This run uses the IHP SG13G2 PDK with a modified .lib file. The gates' delay, capacitance and power values were changed, so the results differ from those of the original IHP SG13G2. The other PDK files (.lef, .gds, wire RC) are unchanged.

==> src/rtl/lm_sm_expander_pkg.sv <==
// Shared definitions for the LM/SM expander: opcodes, bubble encoding,
// FSM state type and the micro-op builder.
package lm_sm_expander_pkg;

   localparam logic [3:0]  OP_LW  = 4'b0100;
   localparam logic [3:0]  OP_SW  = 4'b0101;
   localparam logic [3:0]  OP_LM  = 4'b0110;
   localparam logic [3:0]  OP_SM  = 4'b0111;
   localparam logic [15:0] NOP_IR = 16'hF000;

   typedef enum logic {IDLE, EXPAND} state_t;

   // Single-register LW/SW whose offset equals the register number, so
   // memory word i pairs with register i.
   function automatic logic [15:0] micro_op(input logic       is_sm,
                                            input logic [2:0] rt,
                                            input logic [2:0] base);
      micro_op = {(is_sm ? OP_SW : OP_LW), rt, base, 3'b000, rt};
   endfunction

endpackage

==> src/rtl/lm_sm_expander_lsb_priority_enc8.sv <==
// Lowest-set-bit priority encoder for an 8-bit register mask.
module lsb_priority_enc8 (
   input  logic [7:0] mask,
   output logic [2:0] idx,
   output logic       none
);

   // Scan from the top down so the lowest set bit is the last one written.
   always_comb begin
      idx  = 3'd0;
      none = 1'b1;
      for (int i = 7; i >= 0; i--) begin
         if (mask[i]) begin
            idx  = 3'(i);
            none = 1'b0;
         end
      end
   end

endmodule

==> src/rtl/lm_sm_expander.sv <==
// Pipe-2 register stage that expands LM/SM into single-register LW/SW
// micro-ops and holds fetch while an expansion is in progress.
// Optional build macro: LMSM_DEFER_BASE_EN -- an LM that loads its own base
// register issues that load last so every address uses the original base.
module lm_sm_expander #(
   parameter logic [15:0] NOP_IR = 16'hF000
) (
   input  logic        clk,
   input  logic        reset,
   input  logic [15:0] IRIn,
   input  logic [15:0] PCIn,
   input  logic [15:0] incPCIn,
   input  logic        stall,
   input  logic        flush,
   output logic [15:0] pr2_IR,
   output logic [15:0] pr2_PC,
   output logic [15:0] pr2_incPC,
   output logic        pr2_valid,
   output logic        PCWrite
);

   import lm_sm_expander_pkg::*;

   state_t      state, state_nxt;
   logic [7:0]  rem_mask, rem_mask_nxt;
   logic [2:0]  base_r, base_nxt;
   logic        is_sm_r, is_sm_nxt;
   logic        defer_r, defer_nxt;
   logic [15:0] pc_lat, pc_lat_nxt, inc_lat, inc_lat_nxt;
   logic [15:0] ir_nxt, pc_nxt, inc_nxt;
   logic        valid_nxt;

   logic        in_lmsm, in_sm;
   logic [2:0]  in_base;
   logic [7:0]  in_mask, first_mask;
   logic        first_defer;
   logic [7:0]  enc_in, cleared;
   logic [2:0]  enc_idx;
   logic        enc_none, last_op, pending;
   logic        unused_ir8;

   assign in_sm      = (IRIn[15:12] == OP_SM);
   assign in_lmsm    = (IRIn[15:12] == OP_LM) || in_sm;
   assign in_base    = IRIn[11:9];
   assign in_mask    = IRIn[7:0];
   assign unused_ir8 = IRIn[8];

   // Mask handled up front; with deferral the LM base load is set aside.
   always_comb begin
      first_mask  = in_mask;
      first_defer = 1'b0;
`ifdef LMSM_DEFER_BASE_EN
      if (!in_sm) begin
         first_mask  = in_mask & ~(8'd1 << in_base);
         first_defer = in_mask[in_base];
      end
`endif
   end

   assign enc_in = (state == EXPAND) ? rem_mask : first_mask;

   lsb_priority_enc8 u_enc (
      .mask (enc_in),
      .idx  (enc_idx),
      .none (enc_none)
   );

   assign cleared = enc_in & ~(8'd1 << enc_idx);
   assign last_op = enc_none ? 1'b1 : ((cleared == 8'd0) && !defer_r);
   assign pending = (state == EXPAND) && !last_op;
   // Fetch is released on the edge that issues the final micro-op.
   assign PCWrite = flush || (!stall && !pending);

   // Next-state and next-output selection; defaults hold everything.
   always_comb begin
      state_nxt    = state;
      rem_mask_nxt = rem_mask;
      base_nxt     = base_r;
      is_sm_nxt    = is_sm_r;
      defer_nxt    = defer_r;
      pc_lat_nxt   = pc_lat;
      inc_lat_nxt  = inc_lat;
      ir_nxt       = pr2_IR;
      pc_nxt       = pr2_PC;
      inc_nxt      = pr2_incPC;
      valid_nxt    = pr2_valid;
      if (flush) begin
         ir_nxt       = NOP_IR;
         valid_nxt    = 1'b0;
         state_nxt    = IDLE;
         rem_mask_nxt = 8'd0;
         defer_nxt    = 1'b0;
      end else if (!stall) begin
         case (state)
            IDLE: begin
               pc_nxt  = PCIn;
               inc_nxt = incPCIn;
               if (!in_lmsm) begin
                  ir_nxt    = IRIn;
                  valid_nxt = 1'b1;
               end else begin
                  base_nxt    = in_base;
                  is_sm_nxt   = in_sm;
                  pc_lat_nxt  = PCIn;
                  inc_lat_nxt = incPCIn;
                  if (enc_none && !first_defer) begin
                     ir_nxt    = NOP_IR;
                     valid_nxt = 1'b0;
                  end else if (!enc_none) begin
                     ir_nxt       = micro_op(in_sm, enc_idx, in_base);
                     valid_nxt    = 1'b1;
                     rem_mask_nxt = cleared;
                     defer_nxt    = first_defer;
                     state_nxt    = ((cleared != 8'd0) || first_defer) ? EXPAND : IDLE;
                  end else begin
                     ir_nxt       = micro_op(in_sm, in_base, in_base);
                     valid_nxt    = 1'b1;
                     rem_mask_nxt = 8'd0;
                     defer_nxt    = 1'b0;
                  end
               end
            end
            EXPAND: begin
               pc_nxt    = pc_lat;
               inc_nxt   = inc_lat;
               valid_nxt = 1'b1;
               if (!enc_none) begin
                  ir_nxt       = micro_op(is_sm_r, enc_idx, base_r);
                  rem_mask_nxt = cleared;
               end else begin
                  ir_nxt    = micro_op(is_sm_r, base_r, base_r);
                  defer_nxt = 1'b0;
               end
               state_nxt = last_op ? IDLE : EXPAND;
            end
            default: state_nxt = IDLE;
         endcase
      end
   end

   // pipe-2 register and expansion control state
   always_ff @(posedge clk) begin
      if (reset) begin
         state     <= IDLE;
         rem_mask  <= 8'd0;
         defer_r   <= 1'b0;
         pr2_IR    <= NOP_IR;
         pr2_PC    <= 16'd0;
         pr2_incPC <= 16'd0;
         pr2_valid <= 1'b0;
      end else begin
         state     <= state_nxt;
         rem_mask  <= rem_mask_nxt;
         defer_r   <= defer_nxt;
         pr2_IR    <= ir_nxt;
         pr2_PC    <= pc_nxt;
         pr2_incPC <= inc_nxt;
         pr2_valid <= valid_nxt;
      end
   end

   // Latched LM/SM fields; only read while EXPAND, so no reset needed.
   always_ff @(posedge clk) begin
      base_r  <= base_nxt;
      is_sm_r <= is_sm_nxt;
      pc_lat  <= pc_lat_nxt;
      inc_lat <= inc_lat_nxt;
   end

endmodule

==> config.mk <==
export PLATFORM = ihp-sg13g2
export DESIGN_NAME = lm_sm_expander
export DESIGN_NICKNAME = d
export VERILOG_FILES = /design/src/rtl/lm_sm_expander_pkg.sv /design/src/rtl/lm_sm_expander_lsb_priority_enc8.sv /design/src/rtl/lm_sm_expander.sv
export SDC_FILE = /design/constraint.sdc
export NUM_CORES = 1
export LEC_CHECK = 0
export BUFFER_PORTS_ARGS = -buffer_cell sg13g2_buf_2
export CORE_ASPECT_RATIO = 0.75
export CORE_MARGIN = 18
export CORE_UTILIZATION = 60
export CTS_CLUSTER_DIAMETER = 200
export DETAILED_ROUTE_END_ITERATION = 7
export LIB_FILES = /design/modified/sg13g2_stdcell_typ_1p20V_25C.lib
export PLACE_DENSITY = 0.88
export SETUP_SLACK_MARGIN = 0.02
export SYNTH_ARGS = -nofsm -noshare
export SYNTH_HDL_FRONTEND = slang
export SYNTH_SLANG_ARGS = --single-unit
==> constraint.sdc <==
create_clock -name clk -period 3.2 [get_ports clk]
set_input_delay 0.64 -clock clk [delete_from_list [all_inputs] [get_ports clk]]
set_output_delay 0.64 -clock clk [all_outputs]
set_load 0.02 [all_outputs]
==> ihp-sg13g2_excerpts/config.mk <==
# From ihp-sg13g2/config.mk (excerpt)
# A value set with ?= is a default, which the design's own settings replace.
export DONT_USE_CELLS += \
sg13g2_lgcp_1 \
sg13g2_sighold \
sg13g2_slgcp_1 \
sg13g2_dfrbp_2
export CORE_MARGIN ?= 17.5
export PLACE_DENSITY ?= 0.65
export MIN_ROUTING_LAYER    ?= Metal2
export MAX_ROUTING_LAYER    ?= Metal5
==> ihp-sg13g2_excerpts/tech.lef <==
# From ihp-sg13g2/lef/sg13g2_tech.lef (excerpt)
LAYER Metal2
  TYPE ROUTING ;
  DIRECTION VERTICAL ;
  PITCH 0.48 ;
  WIDTH 0.20 ;
END Metal2
LAYER Metal3
  TYPE ROUTING ;
  DIRECTION HORIZONTAL ;
  PITCH 0.42 ;
  WIDTH 0.20 ;
END Metal3
LAYER Metal4
  TYPE ROUTING ;
  DIRECTION VERTICAL ;
  PITCH 0.48 ;
  WIDTH 0.20 ;
END Metal4
LAYER Metal5
  TYPE ROUTING ;
  DIRECTION HORIZONTAL ;
  PITCH 0.42 ;
  WIDTH 0.20 ;
END Metal5
# From ihp-sg13g2/lef/sg13g2_stdcell.lef (excerpt)
SITE CoreSite
  CLASS CORE ;
  SIZE 0.48 BY 3.78 ;
END CoreSite
==> ihp-sg13g2_excerpts/setRC.tcl <==
# From ihp-sg13g2/setRC.tcl (excerpt)
# kohm/um and pF/um, for estimates until the routed wires are extracted.
set_layer_rc -layer Metal2 -resistance 2.53519E-03 -capacitance 1.69121E-04
set_layer_rc -layer Metal3 -resistance 1.54329E-03 -capacitance 1.82832E-04
set_layer_rc -layer Metal4 -resistance 6.31424E-04 -capacitance 1.66454E-04
set_layer_rc -layer Metal5 -resistance 6.84051E-04 -capacitance 8.57431E-05
set_wire_rc -signal -resistance 2.07259E-03 -capacitance 1.73072E-04
set_wire_rc -clock -resistance 2.48603E-03 -capacitance 1.44812E-04
==> ihp-sg13g2_excerpts/modified/cells.lib <==
/* modified .lib: these are not the original PDK's values */
/* An excerpt, not the whole library; the values are the modified ones that the flow read. It holds,
   for a selection of cell families, the type with the most total area after synthesis of run 1.
   Some cells of the worst setup path after layout of run 1 are included. Delay tables are given for
   some arcs of that path, cut to the rows and columns near its slews and loads. Where several
   tables fit an arc's edges, the slowest sets its delay; tables that set no delay on this path are
   left out. The other tables are samples, cut to their first index points. Everything else is left
   out. */
/* /design/modified/sg13g2_stdcell_typ_1p20V_25C.lib (modified) */
library (sg13g2_stdcell_typ_1p20V_25C) {
  delay_model : table_lookup;
  capacitive_load_unit (1,pf);
  leakage_power_unit : "1pW";
  time_unit : "1ns";
  voltage_unit : "1V";
  nom_voltage : 1.2;
  power_lut_template (POWER_7x7ds1) {
    variable_1 : input_transition_time;
    variable_2 : total_output_net_capacitance;
  }
  lu_table_template (TIMING_DELAY_7x7ds1) {
    variable_1 : input_net_transition;
    variable_2 : total_output_net_capacitance;
  }
  power_lut_template (passive_POWER_7x1ds1) {
    variable_1 : input_transition_time;
  }
  cell (sg13g2_a221oi_1) {
    area : 14.5152;
    cell_leakage_power : 61.5638;
    pin (Y) {
      direction : "output";
      function : "!((A1*A2)+(B1*B2)+C1)";
      timing () {
        related_pin : "A2";
        timing_sense : negative_unate;
        timing_type : combinational;
        when : "(A1 * B1 * !B2 * !C1)";
        cell_rise (TIMING_DELAY_7x7ds1) {
          index_1 ("0.0186, 0.0966");
          index_2 ("0.001, 0.0234");
          values ( \
            "0.0877795, 0.235526", \
            "0.110177, 0.258854" \
          );
        }
      }
    }
    pin (A1) {
      direction : "input";
      capacitance : 0.00308521;
    }
    pin (A2) {
      direction : "input";
      capacitance : 0.00312257;
    }
    pin (B1) {
      direction : "input";
      capacitance : 0.00304151;
    }
    pin (B2) {
      direction : "input";
      capacitance : 0.00314141;
    }
    pin (C1) {
      direction : "input";
      capacitance : 0.00297014;
    }
  }
  cell (sg13g2_and2_1) {
    area : 9.072;
    cell_leakage_power : 48.1635;
    pin (X) {
      direction : "output";
      function : "(A*B)";
      timing () {
        related_pin : "A";
        timing_sense : positive_unate;
        timing_type : combinational;
        cell_rise (TIMING_DELAY_7x7ds1) {
          index_1 ("0.0186, 0.0966");
          index_2 ("0.001, 0.0234");
          values ( \
            "0.0497231, 0.101311", \
            "0.0738654, 0.126184" \
          );
        }
      }
    }
    pin (A) {
      direction : "input";
      capacitance : 0.00259341;
    }
    pin (B) {
      direction : "input";
      capacitance : 0.00258684;
    }
  }
  cell (sg13g2_buf_2) {
    area : 9.072;
    pin (X) {
      direction : "output";
      function : "A";
      timing () {
        related_pin : "A";
        timing_sense : positive_unate;
        timing_type : combinational;
        cell_rise (TIMING_DELAY_7x7ds1) {
          index_1 ("0.0186, 0.0966");
          index_2 ("0.001, 0.0468");
          values ( \
            "0.0599931, 0.135036", \
            "0.100054, 0.176254" \
          );
        }
      }
    }
    pin (A) {
      direction : "input";
      capacitance : 0.00230495;
    }
  }
  cell (sg13g2_buf_8) {
    area : 23.5872;
    cell_leakage_power : 360.199;
    pin (X) {
      direction : "output";
      function : "A";
    }
    pin (A) {
      direction : "input";
      capacitance : 0.00753789;
    }
  }
  cell (sg13g2_dfrbpq_1) {
    area : 48.9888;
    cell_leakage_power : 265.468;
    pin (Q) {
      direction : "output";
      function : "IQ";
      timing () {
        related_pin : "CLK";
        timing_sense : non_unate;
        timing_type : rising_edge;
        cell_rise (TIMING_DELAY_7x7ds1) {
          index_1 ("0.0186, 0.0966");
          index_2 ("0.001, 0.0234");
          values ( \
            "0.14537, 0.206047", \
            "0.180311, 0.241523" \
          );
        }
      }
    }
    pin (CLK) {
      direction : "input";
      capacitance : 0.00282507;
      internal_power () {
        rise_power (passive_POWER_7x1ds1) {
          index_1 ("0.0186, 0.0966");
          values ( \
            "0.00729089, 0.00703593" \
          );
        }
      }
    }
    pin (D) {
      direction : "input";
      capacitance : 0.00144801;
    }
    pin (RESET_B) {
      direction : "input";
      capacitance : 0.00518839;
    }
    ff (IQ,IQN) {
      clear : "RESET_B'";
      clocked_on : "CLK";
      next_state : "D";
    }
  }
  cell (sg13g2_inv_1) {
    area : 5.4432;
    cell_leakage_power : 22.6812;
    pin (Y) {
      direction : "output";
      function : "!(A)";
      timing () {
        related_pin : "A";
        timing_sense : negative_unate;
        timing_type : combinational;
        cell_fall (TIMING_DELAY_7x7ds1) {
          index_1 ("0.0186, 0.0966");
          index_2 ("0.001, 0.0234");
          values ( \
            "0.0169012, 0.061326", \
            "0.0337316, 0.100172" \
          );
        }
      }
    }
    pin (A) {
      direction : "input";
      capacitance : 0.00318287;
    }
  }
  cell (sg13g2_mux2_1) {
    area : 18.144;
    cell_leakage_power : 135.486;
    pin (X) {
      direction : "output";
      function : "(!S*A0)+(S*A1)";
      timing () {
        related_pin : "A0";
        timing_sense : positive_unate;
        timing_type : combinational;
        cell_rise (TIMING_DELAY_7x7ds1) {
          index_1 ("0.0186, 0.0966");
          index_2 ("0.001, 0.0234, 0.039");
          values ( \
            "0.0427694, 0.0810001, 0.105031", \
            "0.0619949, 0.100406, 0.124489" \
          );
        }
      }
      internal_power () {
        related_pin : "S";
        rise_power (POWER_7x7ds1) {
          index_1 ("0.0186, 0.0966, 0.174");
          index_2 ("0.001, 0.0234, 0.039");
          values ( \
            "0.00481069, 0.00501241, 0.00502698", \
            "0.00476228, 0.00495377, 0.00498472", \
            "0.00474574, 0.00489971, 0.00493235" \
          );
        }
      }
    }
    pin (A0) {
      direction : "input";
      capacitance : 0.00244688;
    }
    pin (A1) {
      direction : "input";
      capacitance : 0.00253846;
    }
    pin (S) {
      direction : "input";
      capacitance : 0.00444427;
    }
  }
  cell (sg13g2_nand2_1) {
    area : 7.2576;
    cell_leakage_power : 37.373;
    pin (Y) {
      direction : "output";
      function : "!(A*B)";
      internal_power () {
        related_pin : "B";
        rise_power (POWER_7x7ds1) {
          index_1 ("0.0186, 0.0966, 0.174");
          index_2 ("0.001, 0.0234, 0.039");
          values ( \
            "0.00113171, 0.00121731, 0.00120299", \
            "0.0010432, 0.00113833, 0.00114134", \
            "0.0011107, 0.00110255, 0.00112408" \
          );
        }
      }
    }
    pin (A) {
      direction : "input";
      capacitance : 0.00253962;
    }
    pin (B) {
      direction : "input";
      capacitance : 0.00262075;
    }
  }
  cell (sg13g2_nand4_1) {
    area : 10.8864;
    pin (Y) {
      direction : "output";
      function : "!(A*B*C*D)";
      timing () {
        related_pin : "D";
        timing_sense : negative_unate;
        timing_type : combinational;
        cell_fall (TIMING_DELAY_7x7ds1) {
          index_1 ("0.0186, 0.0966");
          index_2 ("0.001, 0.0234");
          values ( \
            "0.0580694, 0.182623", \
            "0.0761558, 0.202989" \
          );
        }
      }
    }
    pin (A) {
      direction : "input";
      capacitance : 0.00252651;
    }
    pin (B) {
      direction : "input";
      capacitance : 0.0026491;
    }
    pin (C) {
      direction : "input";
      capacitance : 0.00266558;
    }
    pin (D) {
      direction : "input";
      capacitance : 0.00263942;
    }
  }
  cell (sg13g2_nor2_1) {
    area : 7.2576;
    cell_leakage_power : 53.071;
    pin (Y) {
      direction : "output";
      function : "!(A+B)";
      timing () {
        related_pin : "A";
        timing_sense : negative_unate;
        timing_type : combinational;
        cell_fall (TIMING_DELAY_7x7ds1) {
          index_1 ("0.0966, 0.174, 0.3294");
          index_2 ("0.001, 0.0234");
          values ( \
            "0.0375488, 0.0899703", \
            "0.0485544, 0.115811", \
            "0.0632843, 0.154796" \
          );
        }
      }
    }
    pin (A) {
      direction : "input";
      capacitance : 0.00291905;
    }
    pin (B) {
      direction : "input";
      capacitance : 0.0028023;
    }
  }
  cell (sg13g2_o21ai_1) {
    area : 9.072;
    cell_leakage_power : 53.1888;
    pin (Y) {
      direction : "output";
      function : "!((A1+A2)*B1)";
      timing () {
        related_pin : "A1";
        timing_sense : negative_unate;
        timing_type : combinational;
        cell_rise (TIMING_DELAY_7x7ds1) {
          index_1 ("0.0186, 0.0966");
          index_2 ("0.001, 0.0234, 0.039");
          values ( \
            "0.0447838, 0.14983, 0.221759", \
            "0.0638834, 0.171541, 0.24366" \
          );
        }
      }
    }
    pin (A1) {
      direction : "input";
      capacitance : 0.00293325;
    }
    pin (A2) {
      direction : "input";
      capacitance : 0.00290632;
    }
    pin (B1) {
      direction : "input";
      capacitance : 0.00279238;
    }
  }
  cell (sg13g2_or2_1) {
    area : 9.072;
    cell_leakage_power : 42.5112;
    pin (X) {
      direction : "output";
      function : "(A+B)";
      timing () {
        related_pin : "A";
        timing_sense : positive_unate;
        timing_type : combinational;
        cell_rise (TIMING_DELAY_7x7ds1) {
          index_1 ("0.0186, 0.0966");
          index_2 ("0.001, 0.0234, 0.039");
          values ( \
            "0.0445297, 0.0966494, 0.130961", \
            "0.073889, 0.126422, 0.160776" \
          );
        }
      }
    }
    pin (A) {
      direction : "input";
      capacitance : 0.00286375;
    }
    pin (B) {
      direction : "input";
      capacitance : 0.00266466;
    }
  }
  cell (sg13g2_tiehi) {
    area : 7.2576;
    cell_leakage_power : 33.0977;
    pin (L_HI) {
      direction : "output";
      function : "1";
    }
  }
}
(results with the modified .lib)
# Cells and area after synthesis of run 1, for the excerpt's cell types
# synth_cell_usage
cell,count,area_um2
dfrbpq_1,93,4556.0
nand2_1,92,667.7
mux2_1,36,653.2
o21ai_1,49,444.5
nor2_1,52,377.4
a221oi_1,14,203.2
buf_8,7,165.1
inv_1,16,87.1
and2_1,8,72.6
buf_2,8,72.6
or2_1,5,45.4
nand4_1,4,43.5
tiehi,1,7.3
types not in the excerpt (16),119,1139.1
all cells,504,8534.6

# Worst setup path after layout of run 1, arc by arc
# Loads are pin plus wire capacitance. Wire resistance can move a delay away from a plain table lookup.
# layout_path_start
path_kind,input to output
port_arrival_ns,0.6400
# layout_path_arcs
cell,arc,edges,wire_delay_in_ns,input_slew_ns,fanout,output_load_pF,cell_delay_ns,out_arrival_ns
buf_2,A -> X,rise -> rise,0.0000,0.0001,5,0.0228,0.0859,0.7259
inv_1,A -> Y,rise -> fall,0.0002,0.0593,3,0.0182,0.0685,0.7946
a221oi_1,A2 -> Y,fall -> rise,0.0001,0.0590,4,0.0218,0.2369,1.0316
nor2_1,A -> Y,rise -> fall,0.0005,0.2419,5,0.0208,0.1236,1.1558
o21ai_1,A1 -> Y,fall -> rise,0.0001,0.0915,1,0.0045,0.0794,1.2352
nand4_1,D -> Y,rise -> fall,0.0000,0.0562,2,0.0124,0.1308,1.3662
nand3b_1,B -> Y,fall -> rise,0.0002,0.1180,1,0.0032,0.0486,1.4150
buf_2,A -> X,rise -> rise,0.0000,0.0353,1,0.0286,0.1135,1.5285
# layout_capture
t_arrival_ns,1.5291
t_required_ns,2.5600
setup_slack_ns,1.0309

(results with the modified .lib)
==> results.py, run 1 <==
metrics = {
    "die": {
        "top_level_ports": 102,
        "die_x_um": 173.7,
        "start_util": 0.6092,
        "dieHeight_um": 139.3,
        "die_area_sq_um": 24200,
        "rows": 27,
        "tap_cells": 0,
        "core-area_sq_um": 14010,
    },
    "critical_path": {
        "endpoint_kind": "primary output",
        "crit_path_cell_trace": "buf_2 -> inv_1 -> a221oi_1 -> nor2_1 -> o21ai_1 -> nand4_1 -> nand3b_1 -> buf_2",
        "critPathMostFrequentCell": "buf_2",
        "r2r-end": "pr2_PC[2]",
        "cp.required_ps": 2560,
        "start_kind": "input port",
        "arrival_ps": 1530,
        "critPathSlowestCell": "a221oi_1",
        "cp_max_fo": 5,
        "reg2reg_slack_ps": 1680,
        "slowest_delay_ps": 240,
        "reg2reg_depth": 10,
        "critPathKind": "in -> out",
        "r2r-start": "state",
    },
    "global_route": {
        "grt_usage": 0.09827,
        "grt_first_pass_wirelength_um": 27550,
        "grt_max_degree": 17,
        "overflow": 0,
        "antenna_found_initial": 0,
        "grt_pass1_vias": 4306,
    },
    "cts": {
        "postCtsSetupBuffers": 0,
        "cts_sinks": 93,
        "clock_latency_ps": 340,
        "cts_resized": 0,
        "ctsHoldBuffers": 0,
        "cts_made_buffers": 17,
        "path_clk_slew_ps": 40,
        "cts_max_path_buffers": 2,
        "htreeDepth": 4,
        "cts_tree": "done",
        "root_buffer": "buf_4",
    },
    "detailed_routing": {
        "first_pass_iters": 4,
        "viasPerCell": 5.629,
        "drt_iter0_markers": 258,
        "avgRoutedWirePerCell_um": 23.94,
        "ant_nets": 0,
        "drcViolationCount": 0,
        "wirelength_um": 17210,
        "via_count": 4047,
    },
    "place": {
        "dpl_cell_area_sq_um": 9976,
        "port_buffers": 101,
        "hpwlAfterDp_um": 13750,
        "gp_congestion": 0.5209,
    },
    "cells_and_area": {
        "layout.nets": 770,
        "drive_gt1_frac": 0.1697,
        "syn_to_final_growth_pct": 21.66,
        "mostFrequentLayoutCells": "101 x buf_2, 93 x dfrbpq_1, 93 x tiehi, 92 x nand2_1, 52 x nor2_1",
        "final_common_cell": "buf_2",
        "postLayoutCoreUtil": 0.7411,
        "finalInstanceArea_sq_um": 10380,
        "antenna_cells": 0,
    },
    "power": {
        "p_leak_uw": 0.1551,
        "worst_ir_drop_vdd_mv": 2.571,
        "p_per_area_nw_per_um2": 185.4,
    },
    "timing": {
        "fin_skew_ps": 4.459,
        "post-route-min-period_ps": 2169,
        "hold_viol": 0,
        "relSlewSlack": 0.8839,
        "worst_slew_pin_slew_ps": 291.2,
        "max_freq_ghz": 0.4610,
        "drv_fanout": 1,
        "rsz0062_at_grt": "no",
        "whs_ps": 249.6,
        "setup_viol": 0,
        "fin_crit_sh": 0.6779,
        "drv_slew": 0,
        "final.setup.tns_ps": 0,
    },
    "yosys": {
        "synth_cell_types": 29,
        "ys_warn_count": 1,
        "synth_area_sq_um": 8535,
        "synth_cells": 504,
        "synth-seq-area-share": 0.5338,
        "ys_ff_latch": 93,
        "synth_area_per_cell_sq_um": 16.93,
    },
    "min_path": {
        "min_path_type": "reg -> reg",
        "hold_depth": 1,
        "worstHoldStart": "inc_lat[3]",
        "min_to": "inc_lat[3]",
    },
    "run_status": {
        "violations": "fanout limit",
        "status": "finished with violations",
    },
    "flow_run": {
        "maxCapViolations": 0,
    },
}
## cells by family (layout without fill, tap and decap cells)
family                 count (synthesis)  after routing  share of synthesized area
multiplexers                          36             36                    0.07653
flip-flops                            93             93                     0.5338
other                                  1             93                  0.0008504
buffers and inverters                 57            180                    0.06357
AO/OA/AOI/OAI                         88             88                     0.1073
AND/OR/NAND/NOR                      229            229                     0.2179
## Yosys cell counts
cell      number  area, sq um
nand4_1        4        43.55
buf_1         21        152.4
a21o_1         4        50.80
nand3b_1       2        25.40
inv_1         16        87.09
nand2_1       92        667.7
nand3_1       35        317.5
inv_2          1        7.258
and3_1         3        38.10
tiehi          1        7.258
nor4_1         3        32.66
o21ai_1       49        444.5
nand2b_1       9        81.65
buf_4          4        58.06
mux2_1        36        653.2
a221oi_1      14        203.2
nor3_2         1        16.33
a22oi_1        9        97.64
buf_2          8        72.58
a21oi_1       10        90.72
nor2_1        52        377.4
buf_8          7        165.1
and4_1         1        14.52
dfrbpq_1      93         4556
or2_1          5        45.36
nor3_1         9        81.65
a21oi_2        2        29.03
and2_1         8        72.58
nor2b_1        5        45.36
## area by class of cell
type / count / area [sq um]
clock buffer: 17 / 391.9
inverter: 17 / 94.35
fill: 619 / 3627
tie: 93 / 675.0
sequential: 93 / 4556
timing repair buffer: 143 / 1221
multi-input combinational: 353 / 3429
clock inverter: 3 / 16.33
## metrics by stage
step / setup slack [ps] / std cells / total power (uW)
floorplan: 1275 / 596 / 1316
global placement: 1124 / 699 / 1386
detailed placement: 1065 / 699 / 1401
CTS: 1053 / 719 / 1936
global route: 952.9 / 719 / 2020
finish: 1031 / 719 / 1925
## worst max-delay path: cells and delay by family
kind / cells / cell delay, ps
AND/OR/NAND/NOR: 3 / 300
AO/OA/AOI/OAI: 2 / 320
buffers and inverters: 3 / 270
## report_power, final
| part | internal [uW] | switching, uW | total, uW |
|---|---|---|---|
| registers | 1150 | 46.0 | 1200 |
| logic | 69.5 | 132 | 201 |
| clock network | 251 | 278 | 529 |
| total | 1470 | 456 | 1930 |
## worst max path at each step
stage	startpoint	endpoint	slack, ps	cells past startpoint
2_1_floorplan	IRIn[0]	PCWrite	1280	8
3_3_place_gp	IRIn[0]	PCWrite	1120	8
3_5_place_dp	IRIn[0]	PCWrite	1060	8
4_1_cts	IRIn[7]	PCWrite	1050	8
5_1_grt	IRIn[3]	PCWrite	950	8
6_report	IRIn[3]	PCWrite	1030	8
## state kept, by name, summed over array words and instances, names as in the netlist
signal,count
base_r,3
inc_lat,16
is_sm_r,1
pc_lat,16
pr2_IR,16
pr2_PC,16
pr2_incPC,16
pr2_valid,1
rem_mask,7
state,1
## metal layers
| metal | track usage | vias to the layer above | wire (um) |
|---|---|---|---|
| Metal5 | 0 | - | 0 |
| Metal3 | 0.1501 | 125 | 7323 |
| Metal2 | 0.2527 | 1801 | 9255 |
| Metal1 | - | 2121 | - |
| Metal4 | 0.004176 | 0 | 633 |
No activity file was read; power rests on OpenSTA's default activity.
==> inputs of run 2 (changes only) <==
--- a/config.mk
+++ b/config.mk
@@ -8,11 +8,11 @@
 export BUFFER_PORTS_ARGS = -buffer_cell sg13g2_buf_2
 export CORE_ASPECT_RATIO = 0.75
 export CORE_MARGIN = 18
-export CORE_UTILIZATION = 60
+export CORE_UTILIZATION = 55
 export CTS_CLUSTER_DIAMETER = 200
 export DETAILED_ROUTE_END_ITERATION = 7
 export LIB_FILES = /design/modified/sg13g2_stdcell_typ_1p20V_25C.lib
-export PLACE_DENSITY = 0.88
+export PLACE_DENSITY = 0.81
 export SETUP_SLACK_MARGIN = 0.02
 export SYNTH_ARGS = -nofsm -noshare
 export SYNTH_HDL_FRONTEND = slang
==> constraint.sdc (replaced) <==
create_clock -name clk -period 2.1 [get_ports clk]
set_input_delay 0.42 -clock clk [delete_from_list [all_inputs] [get_ports clk]]
set_output_delay 0.42 -clock clk [all_outputs]
set_load 0.02 [all_outputs]
(results with the modified .lib)
==> results.py, run 2 (synthesis gave the netlist of run 1 again) <==
metrics = {
    "run_status": {
        "status": "finished with violations",
        "violations": "fanout limit",
    },
    "critical_path": {
        "r2r-start": "state",
        "arrival_ps": 1450,
        "crit_path_start": "state",
        "cpLargestDelayFamily": "buffers and inverters",
        "r2r-end": "pr2_IR[9]",
        "crit_path_cell_trace": "buf_1 -> buf_1 -> o21ai_1 -> and4_1 -> a21o_1 -> nand4_1 -> nand3b_1 -> buf_2",
        "cp_max_fo": 8,
        "cp.required_ps": 1680,
        "endpoint_kind": "primary output",
        "critPathMostFrequentCell": "buf_1",
        "slowest_delay_ps": 180,
        "critPathKind": "reg -> out",
        "timing.critical_path.buf_inv": 3,
        "reg2reg_slack_ps": 740,
        "critPathSlowestCell": "dfrbpq_1",
        "start_kind": "register",
        "reg2reg_depth": 7,
    },
    "cts": {
        "cts_made_buffers": 17,
        "cts_sinks": 93,
        "ctsHoldBuffers": 0,
        "clock_latency_ps": 290,
        "postCtsSetupBuffers": 0,
        "root_buffer": "buf_8",
        "cts_tree": "done",
        "cts_resized": 0,
        "cts_max_path_buffers": 2,
        "path_clk_slew_ps": 30,
        "htreeDepth": 4,
    },
    "place": {
        "dpl_cell_area_sq_um": 9983,
        "dp.cells": 700,
        "port_buffers": 101,
        "preCtsSetupSlack_ps": 435.1,
        "hpwlAfterDp_um": 13630,
        "gp_congestion": 0.5263,
    },
    "global_route": {
        "use_metal2": 0.2276,
        "grt_first_pass_wirelength_um": 27300,
        "antenna_found_initial": 0,
        "grt_max_degree": 17,
        "top_usage_layer": "Metal2",
        "grt_usage": 0.09147,
        "grt_pass1_vias": 4324,
        "grtUsagemetal3": 0.1476,
        "overflow": 0,
        "grtUsagemetal4": 0,
    },
    "detailed_routing": {
        "ant_nets": 0,
        "wirelength_um": 17060,
        "avgRoutedWirePerCell_um": 23.69,
        "via_count": 4047,
        "viasPerCell": 5.621,
        "drt_iter0_markers": 242,
        "drcViolationCount": 0,
        "first_pass_iters": 4,
    },
    "cells_and_area": {
        "syn_to_final_growth_pct": 25.94,
        "finalNonFillerCells": 720,
        "seq_area_sq_um": 4556,
        "final_common_cell": "buf_2",
        "mostFrequentLayoutCells": "101 x buf_2, 93 x dfrbpq_1, 93 x tiehi, 92 x nand2_1, 52 x nor2_1",
        "fillers": 715,
        "antenna_cells": 0,
        "drive_gt1_frac": 0.1694,
        "layout.nets": 771,
        "finalInstanceArea_sq_um": 10750,
        "multi_input_area_sq_um": 3429,
    },
    "die": {
        "tap_cells": 0,
        "start_util": 0.5619,
        "core-area_sq_um": 15190,
        "rows": 28,
        "top_level_ports": 102,
        "die_area_sq_um": 25880,
        "die_x_um": 179.8,
        "dieHeight_um": 143.9,
    },
    "min_path": {
        "min_path_type": "reg -> reg",
        "hold_depth": 1,
        "worstHoldStart": "inc_lat[11]",
        "min_to": "inc_lat[11]",
    },
    "timing": {
        "worst_slew_pin_slew_ps": 294.0,
        "fin_skew_ps": 4.115,
        "hold_viol": 0,
        "drv_fanout": 1,
        "drv_slew": 0,
        "relSlewSlack": 0.8828,
        "final.setup.tns_ps": 0,
        "rsz0062_at_grt": "no",
        "setup_viol": 0,
        "setup_ws_ps": 230.8,
        "post-route-min-period_ps": 1869,
        "fin_crit_sh": 0.8901,
        "max_freq_ghz": 0.5350,
        "whs_ps": 248.7,
    },
    "power": {
        "p_leak_uw": 0.1879,
        "p_per_area_nw_per_um2": 315.5,
        "worst_ir_drop_vdd_mv": 7.172,
    },
    "flow_run": {
        "maxCapViolations": 0,
    },
}
## run 2: area by class of cell
class / instances / share of cell area
multi-input combinational: 353 / 0.3190
sequential: 93 / 0.4239
clock inverter: 3 / 0.001519
inverter: 17 / 0.008778
tie: 93 / 0.06280
timing repair buffer: 144 / 0.1143
clock buffer: 17 / 0.06972
## run 2: worst max-delay path by stage
stage                     slack [ps]  depth (start not counted)  endpoint
after CTS                        240                          8   PCWrite
after detailed placement         440                          8   PCWrite
final                            230                          8   PCWrite
after global placement           470                          8   PCWrite
after floorplan                  620                          8   PCWrite
after global routing             110                          8   PCWrite
## run 2: layer usage
layer	share of wire	routed length [um]
Metal5	0	0
Metal4	0.020	333
Metal3	0.45	7636
Metal2	0.53	9090
## run 2: worst reg2reg max path, stage delays in order, from the launching register on
cell	delay, ps
dfrbpq_1	180
buf_1	150
buf_1	160
o21ai_1	160
nand4_1	280
o21ai_1	120
o21ai_1	70
a221oi_1	120
## run 2: metrics by stage
stage	total power (uW)	utilization
after detailed placement	2132	0.6572
final	3391	0.7076
after global placement	2114	0.6572
after global routing	3541	0.7076
after CTS	3415	0.7076
after floorplan	2005	-
## run 2: power by group
group	switching [uW]	internal [uW]
sequential	68.4	1750
combinational	197	106
clock	513	754
total	777	2610
==> inputs of run 3 (changes only) <==
--- a/config.mk
+++ b/config.mk
@@ -8,11 +8,11 @@
 export BUFFER_PORTS_ARGS = -buffer_cell sg13g2_buf_2
 export CORE_ASPECT_RATIO = 0.75
 export CORE_MARGIN = 18
-export CORE_UTILIZATION = 55
+export CORE_UTILIZATION = 50
 export CTS_CLUSTER_DIAMETER = 200
 export DETAILED_ROUTE_END_ITERATION = 7
 export LIB_FILES = /design/modified/sg13g2_stdcell_typ_1p20V_25C.lib
-export PLACE_DENSITY = 0.81
+export PLACE_DENSITY = 0.78
 export SETUP_SLACK_MARGIN = 0.02
 export SYNTH_ARGS = -nofsm -noshare
 export SYNTH_HDL_FRONTEND = slang
==> constraint.sdc (replaced) <==
create_clock -name clk -period 1.7 [get_ports clk]
set_input_delay 0.34 -clock clk [delete_from_list [all_inputs] [get_ports clk]]
set_output_delay 0.34 -clock clk [all_outputs]
set_load 0.02 [all_outputs]
(results with the modified .lib)
==> results.py, run 3 (synthesis gave the netlist of run 1 again) <==
metrics = {
    "die": {
        "core-area_sq_um": 16470,
        "die_x_um": 186.9,
        "top_level_ports": 102,
        "tap_cells": 0,
        "start_util": 0.5182,
        "rows": 29,
        "dieHeight_um": 149.1,
        "die_area_sq_um": 27870,
    },
    "power": {
        "p_per_area_nw_per_um2": 383.7,
        "comb_power_share": 0.091,
        "p_switching_uw": 966.0,
        "worst_ir_drop_vdd_mv": 4.556,
        "p_leak_uw": 0.2302,
        "clockPowerShare": 0.372,
        "seqPwrFrac": 0.537,
        "switching_share": 0.2300,
        "cell_internal_pwr_uw": 3234,
    },
    "cts": {
        "htreeDepth": 4,
        "cts_sinks": 93,
        "ctsHoldBuffers": 0,
        "cts_made_buffers": 17,
        "path_clk_slew_ps": 30,
        "cts_tree": "done",
        "cts_max_path_buffers": 2,
        "clock_latency_ps": 300,
        "root_buffer": "buf_8",
    },
    "cells_and_area": {
        "antenna_cells": 0,
        "final_common_cell": "buf_2",
        "syn_to_final_growth_pct": 28.27,
        "postLayoutCoreUtil": 0.6648,
        "finalInstanceArea_sq_um": 10950,
        "layout.nets": 785,
        "fillers": 795,
        "drive_gt1_frac": 0.1839,
        "finalNonFillerCells": 734,
        "mostFrequentLayoutCells": "104 x buf_2, 93 x tiehi, 92 x nand2_1, 92 x dfrbpq_1, 51 x nor2_1",
    },
    "global_route": {
        "grt_first_pass_wirelength_um": 28190,
        "grt_max_degree": 17,
        "antenna_found_initial": 0,
        "grt_pass1_vias": 4207,
        "overflow": 0,
        "grt_usage": 0.08846,
    },
    "detailed_routing": {
        "via_count": 4121,
        "drt_iter0_markers": 276,
        "drt-metal2-wl_um": 9333,
        "avgRoutedWirePerCell_um": 24.18,
        "wirelength_um": 17750,
        "ant_nets": 0,
        "metal3_length_um": 7695,
        "first_pass_iters": 4,
        "viasPerCell": 5.614,
        "highest_layer": "Metal5",
        "metal4_length_um": 697,
        "drcViolationCount": 0,
    },
    "place": {
        "dp.cells": 706,
        "gp_congestion": 0.5269,
        "port_buffers": 101,
        "dpl_cell_area_sq_um": 10060,
        "preCtsSetupSlack_ps": 156.8,
        "hpwlAfterDp_um": 14180,
    },
    "critical_path": {
        "cp.required_ps": 1360,
        "endpoint_kind": "primary output",
        "start_kind": "register",
        "arrival_ps": 1280,
        "critPathKind": "reg -> out",
        "cp_max_fo": 6,
    },
    "flow_run": {
        "maxCapViolations": 0,
    },
    "timing": {
        "whs_ps": 191.5,
        "setup_ws_ps": 76.00,
        "max_freq_ghz": 0.6158,
        "rsz0062_at_grt": "yes",
        "fin_crit_sh": 0.9553,
        "post-route-min-period_ps": 1624,
        "worst_slew_pin_slew_ps": 293.1,
        "hold_viol": 0,
        "fin_skew_ps": 3.843,
        "drv_slew": 0,
        "drv_fanout": 1,
        "relSlewSlack": 0.8831,
        "setup_viol": 0,
    },
    "run_status": {
        "status": "finished with violations",
        "violations": "fanout limit",
    },
    "min_path": {
        "min_path_type": "in -> reg",
    },
}
-- run 3: cell types whose count changed in the layout (fill, tap and decap cells not counted), sizes merged --
cell | before | now
buf | 161 | 175
-- run 3: power by group through the flow --
stage	clock (uW)	combinational, uW	sequential [uW]
after floorplan	0	202	2270
after global routing	1680	433	2280
after CTS	1600	375	2260
after detailed placement	0	370	2270
final	1560	383	2250
after global placement	0	357	2260
-- run 3: worst paths after layout --
kind | slack (ps) | start | cells after the start | end
worst min register to register | 250 | pc_lat[4] | 1 | pc_lat[4]
worst max register to register | 410 | state | 9 | pr2_PC[9]
worst max-delay path | 80 | state | 8 | PCWrite
worst min-delay path | 190 | PCIn[4] | 2 | pc_lat[4]
-- run 3: through the flow --
step / power, uW / setup TNS (ps)
floorplan: 2477 / 0
global placement: 2618 / 0
detailed placement: 2645 / 0
CTS: 4229 / 0
global route: 4396 / -12.92
finish: 4201 / 0
-- run 3: repair_timing --
action	in CTS	in global routing
gates resized for setup	4	7
setup buffers	0	8
endpoints found under the hold margin	0	0
setup endpoints to repair	1	1
pin swaps	0	4
gates cloned	0	0
-- run 3: metal layers --
metal | vias to the layer above | GRT usage
Metal4 | 2 | 0.001450
Metal2 | 1827 | 0.2254
Metal5 | - | 0
Metal1 | 2154 | -
Metal3 | 138 | 0.1367
-- run 3: critical path, stage by stage (launching register included) --
cell and delay, ps:
dfrbpq_2 200, buf_1 110, nand2b_1 70, o21ai_1 90
and4_2 190, a21o_1 70, nand4_1 110, nand3b_1 60
buf_8 90
-- run 3: final cells by class --
class | instances | area, sq um | area share
flip-flops and latches | 93 | 4558 | 0.4163
multi-input cells | 353 | 3447 | 0.3149
repair buffers | 158 | 1408 | 0.1286
clock buffers | 17 | 749.3 | 0.06845
tie cells | 93 | 675.0 | 0.06165
inverters | 17 | 94.35 | 0.008618
clock inverters | 3 | 16.33 | 0.001492
